### src/rtl/dbg_state_log_arbiter.sv
// Debug/power-state change logger: detects level changes on NUM_CH bits, round-robins them
// into a show-ahead event FIFO. Define DBG_LOG_TS_EN to keep per-event timestamps.
module dbg_state_log_arbiter #(
    parameter int NUM_CH     = 8,
    parameter int TS_W       = 16,
    parameter int FIFO_DEPTH = 16
) (
    input  logic                      iClk,
    input  logic                      iRst,
    input  logic                      iEnable,
    input  logic                      iClear,
    input  logic [NUM_CH-1:0]         iDbgSt,
    input  logic                      iLogRdEn,
    output logic                      oLogValid,
    output logic [$clog2(NUM_CH)-1:0] oLogCh,
    output logic                      oLogPrev,
    output logic                      oLogCurr,
    output logic [TS_W-1:0]           oLogTs,
    output logic                      oFifoFull,
    output logic                      oOverflow
);
    localparam int CH_W = $clog2(NUM_CH);
    localparam int AW   = $clog2(FIFO_DEPTH);
    localparam logic [CH_W-1:0] LAST_CH = CH_W'(NUM_CH - 1);

    logic                  rstAny;
    logic [NUM_CH-1:0]     cur;
    logic [NUM_CH-1:0]     pend;
    logic [NUM_CH-1:0]     evPrev;
    logic [NUM_CH-1:0]     evCurr;
    logic [NUM_CH-1:0]     chg;
    logic [NUM_CH-1:0]     capture;
    logic [NUM_CH-1:0]     coalesce;
    logic [NUM_CH-1:0]     grantVec;
    logic [CH_W-1:0]       rrPtr;
    logic [CH_W-1:0]       grantIdx;
    logic                  grantValid;
    logic                  doPush;
    logic                  doPop;
    logic                  fifoEmpty;
    logic [AW:0]           wrPtr;
    logic [AW:0]           rdPtr;
    logic [CH_W-1:0]       memCh [FIFO_DEPTH];
    logic [FIFO_DEPTH-1:0] memPrev;
    logic [FIFO_DEPTH-1:0] memCurr;

    assign rstAny = iRst | iClear;

    // A change opens a fresh event when the channel is idle or is being drained this edge;
    // otherwise it folds into the pending one and only the final level survives.
    assign chg      = iDbgSt ^ cur;
    assign capture  = chg & {NUM_CH{iEnable}} & (~pend | grantVec);
    assign coalesce = chg & {NUM_CH{iEnable}} & pend & ~grantVec;

    // NOTE: every variable driven here gets a default first, so no path infers a latch.
    always_comb begin
        grantValid = 1'b0;
        grantIdx   = '0;
        // Scan from the farthest offset down so the nearest pending channel wins.
        for (int off = NUM_CH - 1; off >= 0; off--) begin
            logic [CH_W-1:0] idx;
            idx = CH_W'((int'(rrPtr) + off) % NUM_CH);
            if (pend[idx]) begin
                grantValid = 1'b1;
                grantIdx   = idx;
            end
        end
    end

    assign fifoEmpty = (wrPtr == rdPtr);
    assign oFifoFull = (wrPtr[AW] != rdPtr[AW]) && (wrPtr[AW-1:0] == rdPtr[AW-1:0]);
    assign doPop     = iLogRdEn & ~fifoEmpty;
    assign doPush    = grantValid & (~oFifoFull | doPop);

    always_comb begin
        grantVec = '0;
        if (doPush) grantVec[grantIdx] = 1'b1;
    end

    // NOTE: sequential state uses non-blocking assignments so every register samples pre-edge values.
    always_ff @(posedge iClk) begin
        if (rstAny) begin
            cur       <= iDbgSt;
            pend      <= '0;
            evPrev    <= '0;
            evCurr    <= '0;
            oOverflow <= 1'b0;
        end else begin
            cur    <= iDbgSt;
            pend   <= (pend & ~grantVec) | capture;
            evPrev <= (evPrev & ~capture) | (cur & capture);
            evCurr <= (evCurr & ~(capture | coalesce)) | (iDbgSt & (capture | coalesce));
            if (|coalesce) oOverflow <= 1'b1;
        end
    end

    // NOTE: storage is reset too, so the show-ahead outputs read 0 after reset/clear.
    always_ff @(posedge iClk) begin
        if (rstAny) begin
            wrPtr   <= '0;
            rdPtr   <= '0;
            rrPtr   <= '0;
            memPrev <= '0;
            memCurr <= '0;
            for (int j = 0; j < FIFO_DEPTH; j++) begin
                memCh[j] <= '0;
            end
        end else begin
            if (doPop) rdPtr <= rdPtr + (AW+1)'(1);
            if (doPush) begin
                memCh[wrPtr[AW-1:0]]   <= grantIdx;
                memPrev[wrPtr[AW-1:0]] <= evPrev[grantIdx];
                memCurr[wrPtr[AW-1:0]] <= evCurr[grantIdx];
                wrPtr                  <= wrPtr + (AW+1)'(1);
                rrPtr                  <= (grantIdx == LAST_CH) ? '0 : grantIdx + CH_W'(1);
            end
        end
    end

    assign oLogValid = ~fifoEmpty;
    assign oLogCh    = memCh[rdPtr[AW-1:0]];
    assign oLogPrev  = memPrev[rdPtr[AW-1:0]];
    assign oLogCurr  = memCurr[rdPtr[AW-1:0]];

`ifdef DBG_LOG_TS_EN
    logic [TS_W-1:0] tsCnt;
    logic [TS_W-1:0] evTs  [NUM_CH];
    logic [TS_W-1:0] memTs [FIFO_DEPTH];

    always_ff @(posedge iClk) begin
        if (rstAny) tsCnt <= '0;
        else        tsCnt <= tsCnt + TS_W'(1);
    end

    always_ff @(posedge iClk) begin
        for (int i = 0; i < NUM_CH; i++) begin
            if (rstAny)          evTs[i] <= '0;
            else if (capture[i]) evTs[i] <= tsCnt;
        end
    end

    always_ff @(posedge iClk) begin
        if (rstAny) begin
            for (int j = 0; j < FIFO_DEPTH; j++) begin
                memTs[j] <= '0;
            end
        end else if (doPush) begin
            memTs[wrPtr[AW-1:0]] <= evTs[grantIdx];
        end
    end

    assign oLogTs = memTs[rdPtr[AW-1:0]];
`else
    assign oLogTs = '0;
`endif

endmodule

### config.mk
export PLATFORM = ihp-sg13g2
export DESIGN_NAME = dbg_state_log_arbiter
export DESIGN_NICKNAME = d
export VERILOG_FILES = /design/src/rtl/dbg_state_log_arbiter.sv
export SDC_FILE = /design/constraint.sdc
export NUM_CORES = 1
export LEC_CHECK = 0
export BUFFER_PORTS_ARGS = -buffer_cell sg13g2_buf_2
export CORE_AREA = 20 20 213 216
export CTS_CLUSTER_DIAMETER = 60
export DETAILED_ROUTE_END_ITERATION = 12
export DIE_AREA = 0 0 233 236
export PLACE_DENSITY = 0.61
export SKIP_LAST_GASP = 1
export SLEW_MARGIN = 20
export SYNTH_ARGS = -nofsm -noshare
export SYNTH_HDL_FRONTEND = slang
export SYNTH_SLANG_ARGS = --single-unit
export TNS_END_PERCENT = 30
### constraint.sdc
create_clock -name iClk -period 2.4 [get_ports iClk]
set_input_delay 0 -clock iClk [delete_from_list [all_inputs] [get_ports iClk]]
set_output_delay 0 -clock iClk [all_outputs]
set_load 0.1 [all_outputs]
### Word-level counts from Yosys, hierarchy flattened

Memory sizes are Yosys's and may differ from the RTL's. A register that Yosys moved wholly into a read port is not among the register bits.
Index checks and enable logic that the tools add are counted.

* register bits after elaboration: 78
* bits in writable memories: 48
* bits of input ports: 13
* memories: 1

Memory list
* memCh: words 16, bits a word 3, read ports 1, clocked after memory_dff 1, wr ports 16, RTL line 43 `logic [CH_W-1:0] memCh [FIFO_DEPTH];`

* $lt $le $gt $ge: 13
* reduce and logical (&&, ||, !) cells: 5
* mux-type cells: 58
* bitwise logic cells: 25
* add/subtract/negate cells: 10
* equality and inequality tests: 4

Operators by type and width (number)
* AND 8 bit: 9
* bitwise OR 8 bit: 5
* < comparator 3 x 4 -> 1 bit (second input constant): 9
* bitwise mux 16 bit: 2
* NOT 8 bit: 4
* binary-select mux 1 bit (select 3 bit): 10
* 2-to-1 mux 3 bit: 10
* 2-to-1 mux 1 bit: 28
* adder 3 bit (second input constant): 4
* 2-to-1 mux 4 bit: 3
* adder 5 x 1 -> 5 bit (second input constant): 2
* < comparator 4 x 5 -> 1 bit (second input constant): 2
* binary-select mux 1 bit (select 4 bit): 2
* 2-to-1 mux 8 bit: 1
* OR reduction 8 bit: 1
* XOR 8 bit: 1
* adder 3 x 1 -> 3 bit (second input constant): 2
* adder 3 x 2 -> 3 bit (second input constant): 2
* equality test 5 bit: 1
* demux 1 bit (select 4 bit): 1
* equality test 4 bit: 1
* >= comparator 4 x 1 -> 1 bit (second input constant): 1
* demux 1 bit (select 3 bit): 1
* equality test 3 bit (second input constant): 1
* 7 further kinds: 12

### Logic depth before layout (Yosys ltp)

* depth in word-level cells: 22
* gate-level depth with buffers: 18
* mapped depth without buffers: 10

### Least setup slack after synthesis

No wires, ideal clock.

* path kind: flip-flop to flip-flop
* start: register rdPtr[2]
* end: memory memCh[15][0] in the netlist's numbering
* setup slack: 0.093 ns
* arrival time: 2.181 ns
* clock period less this slack: 2.307 ns
* cell stages (with the launch flop): 14
* library setup time: 0.126 ns
* path buffers: 4
* path through: dfrbpq_1 > buf_1 > xor2_1 > nor4_1 > nor2b_1 > nor2b_1 > a21oi_2 > buf_2 > nand3_1 > buf_1 > or2_1 > buf_1 > nand2_1 > a21oi_1

RTL lines
* from (decl): RTL line 42 `logic [AW:0] rdPtr;`
* from (signal assigned): RTL line 109 `if (doPop) rdPtr <= rdPtr + (AW+1)'(1);`
* to (decl): RTL line 43

### Final worst setup path

* start: register rrPtr[1]
* end: register memPrev[10]

* longest elaborated chain between the ends: 14

Ends and longest elaborated chain
* from (decl): RTL line 35 `logic [CH_W-1:0] rrPtr;`
* from (signal assigned): RTL line 115 `rrPtr <= (grantIdx == LAST_CH) ? '0 : grantIdx + CH_W'(1);`
* adder 3 bit: RTL line 62 `idx = CH_W'((int'(rrPtr) + off) % NUM_CH);`
* binary-select mux 1 bit (select 3 bit): RTL line 63 `if (pend[idx]) begin`
* 2-to-1 mux 1 bit (not written as such): RTL line 63
* 2-to-1 mux 3 bit (8 in series): RTL line 63
* binary-select mux 1 bit (select 3 bit): RTL line 112 `memPrev[wrPtr[AW-1:0]] <= evPrev[grantIdx];`
* 2-to-1 mux 1 bit (not written as such): RTL line 112
* bitwise mux 16 bit: RTL line 112
* to (signal, indexed assignment): RTL line 112
* to (decl): RTL line 44 `logic [FIFO_DEPTH-1:0] memPrev;`

Parallel ways exist; a longest one is shown, timed or not. The select of a mux whose other input is x is not followed.
A chain may end at the register's enable or synchronous reset.

==> key figures <==
CTS
  – Clk slew on worst S/H paths: ~0.02 ns
  – Clk root buf: buf_8
  – CTS Buffer Depth: 3
  – Sink Count: 130
  – TritonCTS clock tree: done
  – H-tree depth: 5
  – Total CTS buffers: 49
  – Insertion delay to the later sink of the worst-skew pair: 0.38 ns

Setup path
  – Crit path required time: between 2 and 3 ns
  – Critical path startpoint category: flop
  – Critical path, cell by cell: buf_2 > buf_2 > mux4_1 > and3_2 > a21o_1 > or3_1 > a22oi_1 > and2_1 > mux4_1 > mux2_2 > buf_2 > nor2_1 > nor2_1
  – Worst Path Max Fanout: 8
  – CP peak stage delay: between 0.2 and 0.3 ns
  – Crit path DAT: about 2.5 ns
  – Most frequent CP cell: buf_2
  – Crit. Startpoint: rrPtr[1]
  – CP max-delay cell: mux4_1
  – Kind of critical path: reg -> reg
  – Setup crit end kind: flop
  – Reg2reg start: rrPtr[1]

Finish
  – Layout area overhead: 19.4%
  – Fillers: ~2200
  – # diodes: 0
  – Final Non-Filler Cells: 1113
  – Nets@finish: ~1100
  – Utilization after layout: 0.471
  – Layout cell share with drive strength beyond 1: 0.117

STA
  – Headroom to the max-slew limit: 0.832
  – Final Setup Violations: 0
  – Final clock skew: around 0.012 ns
  – Final Hold Fails: 0
  – Final WS setup: roughly 0.13 ns
  – Fin crit share: 0.946
  – F_max: 0.440 GHz
  – Unrepaired setup endpoints after global routing: true
  – Max-fanout violation count: 1
  – Slew of the pin with the lowest slew margin: between 0.4 and 0.5 ns
  – Slew Viols, Final: 0
  – Crit path time final: about 2.3 ns

Power
  – Total Power: a little over 0.008 W
  – Pwr/cell area: between 400 and 500 nW/µm²
  – VDD IR-drop max: around 0.0068 V
  – Leak Pwr: roughly 1300 nW

Logic synthesis
  – Mean post-synth cell area: 16.6 µm²
  – Ys flop type: dfrbpq_1
  – Distinct cells, synth: 41
  – Yosys reg bits: 130
  – Synthesized instance count: 882
  – Synth Warn #: 1
  – Sequential area share after synthesis: 0.436
  – Synthesized cell area: 14600 µm²

GRT
  – Pin count of the biggest net entering global routing: 17
  – Initial antenna violation count: 0
  – Vias in the first global route: around 7000
  – Total global-route track usage: 0.0705
  – First-pass GRT wire length: 45000 µm
  – Overflow after GRT: 0

Floorplanning
  – Die area: between 50000 and 60000 µm²
  – Initial Util: 0.394
  – Die span in y: around 240 µm
  – Die X: 233 µm
  – Cell Rows: between 50 and 60
  – Core Region: around 37000 µm²
  – Number of well taps: 0
  – Io pins: 37

Routing
  – Residual DRC count: 0
  – Initial drt markers: 280
  – Vias per inst: around 5.9
  – Detailed Routing Iterations Pass 1: 4
  – Antenna Nets Post-Route: 0
  – Final wirelength: between 20000 and 30000 µm
  – DR vias: 6587
  – Post-DR wirelength/cell: about 26 µm

Place
  – Dpl ws: about 0.10 ns
  – Gpl congestion: approximately 0.49
  – IO Port Bufs: 20
  – Dpl hpwl: roughly 22000 µm
  – Dpl cells: around 1000

Outcome
  – Status: complete, but fails checks
  – Failing checks: max-fanout violations

Flow run
  – Max cap viols: 0

Hold path
  – Hold_sp: iDbgSt[5]
  – Hold crit path type: in -> reg
## kinds of logic (layout without fill, tap and decap cells)
logic type,Yosys count,after routing,share of synthesized area
AOI/OAI and AO/OA,161,161,0.107
buffers and inverters,114,201,0.0762
DFF,130,130,0.436
muxes,68,68,0.135
other,2,146,0.000993
xor gates and xnor gates,26,26,0.0258
and+or+nand+nor,381,381,0.219
## registers in the layout, indices dropped and copies added, names as in the netlist, named ones only
name / flops
cur: 8
evCurr: 8
evPrev: 8
memCh: 48
memCurr: 16
memPrev: 16
oOverflow: 1
pend: 8
rdPtr: 5
rrPtr: 3
wrPtr: 5
## metal layers
metal   vias to the layer above  track usage  wire [µm]
Metal5                        -            0          0
Metal4                        0            0        396
Metal3                       84        0.115      13200
Metal2                     3046        0.173      15100
Metal1                     3457            -          -
## cell usage after synthesis (4+ instances only)
| cell | number | area share |
|---|---|---|
| and2_1 | 20 | 0.012 |
| nor4_1 | 11 | 0.0082 |
| nor2b_1 | 15 | 0.0093 |
| a21o_1 | 8 | 0.0069 |
| nand2_1 | 111 | 0.055 |
| buf_8 | 13 | 0.021 |
| nor2_2 | 19 | 0.014 |
| nand2b_1 | 13 | 0.0081 |
| or3_1 | 5 | 0.0043 |
| nand3_1 | 13 | 0.0081 |
| a221oi_1 | 8 | 0.0079 |
| nor2_1 | 116 | 0.058 |
| dfrbpq_1 | 130 | 0.44 |
| or2_1 | 6 | 0.0037 |
| a21oi_1 | 70 | 0.043 |
| buf_4 | 4 | 0.0040 |
| o21ai_1 | 68 | 0.042 |
| mux4_1 | 37 | 0.096 |
| a21oi_2 | 4 | 0.0040 |
| xor2_1 | 17 | 0.017 |
| nor3_1 | 33 | 0.020 |
| and3_1 | 10 | 0.0087 |
| buf_2 | 22 | 0.014 |
| buf_1 | 55 | 0.027 |
| mux2_1 | 29 | 0.036 |
| inv_1 | 18 | 0.0067 |
| xnor2_1 | 9 | 0.0089 |
## metrics by stage
step | hold slack, ns | TNS, ns | instance area, µm²
final | 0.119 | 0 | 17500
after global placement | 0.123 | 0 | 15600
after detailed placement | 0.125 | 0 | 15600
after CTS | 0.102 | 0 | 17400
after floorplan | 0.0322 | 0 | 15700
after global routing | 0.0729 | -0.0591 | 17500
## path summary, 6_finish.rpt
check / slack, ns / to / depth (start not counted)
setup / recovery: 0.13 / memPrev[10] / 13
hold / removal: 0.12 / cur[5] / 2
setup reg to reg: 0.13 / memPrev[10] / 13
hold reg to reg: 0.30 / memCh[14][2] / 2
## layout make-up
class,count,area (µm²),area share
timing repair buffer,131,1230,0.0706
multi-input combinational,636,7180,0.411
clock buffer,49,1500,0.0861
sequential,130,6370,0.365
clock inverter,2,10.9,0.000624
tie,146,1060,0.0607
inverter,19,105,0.00603
## report_power, final
part           total (W)  switching, W  internal (W)
Sequential       0.00312     0.0000638       0.00306
Clock            0.00279      0.000814       0.00198
Combinational    0.00231       0.00137      0.000944
## repair_timing
| item | CTS | global route |
|---|---|---|
| hold buffers | 13 | 0 |
| gates resized for setup | 0 | 14 |
| endpoints found under the setup margin | 0 | 53 |
| endpoints found under the hold margin | 41 | 0 |
| setup buffers | 0 | 5 |
## cell usage in the layout (no fill, tap or decap), drive strengths merged, types with 6 or more instances in the layout
cell type / instances
nand2b: 14
nand3: 13
nor2: 135
nor2b: 15
dfrbpq: 130
and3: 11
nand2: 112
dlygate4sd3: 13
and2: 20
nor3: 33
mux4: 37
tielo: 16
a21oi: 74
o21ai: 68
a21o: 9
or2: 6
xnor2: 9
inv: 21
a221oi: 8
buf: 167
mux2: 31
nor4: 13
xor2: 17
tiehi: 130
## critical path: cells and delay by family (launching register included)
kind	cells	cell delay [ns]
AOI/OAI and AO/OA	2	0.25
and+or+nand+nor	5	0.62
DFF	1	0.22
muxes	3	0.61
buffers and inverters	3	0.46
Power figures use the tool's default switching activity.
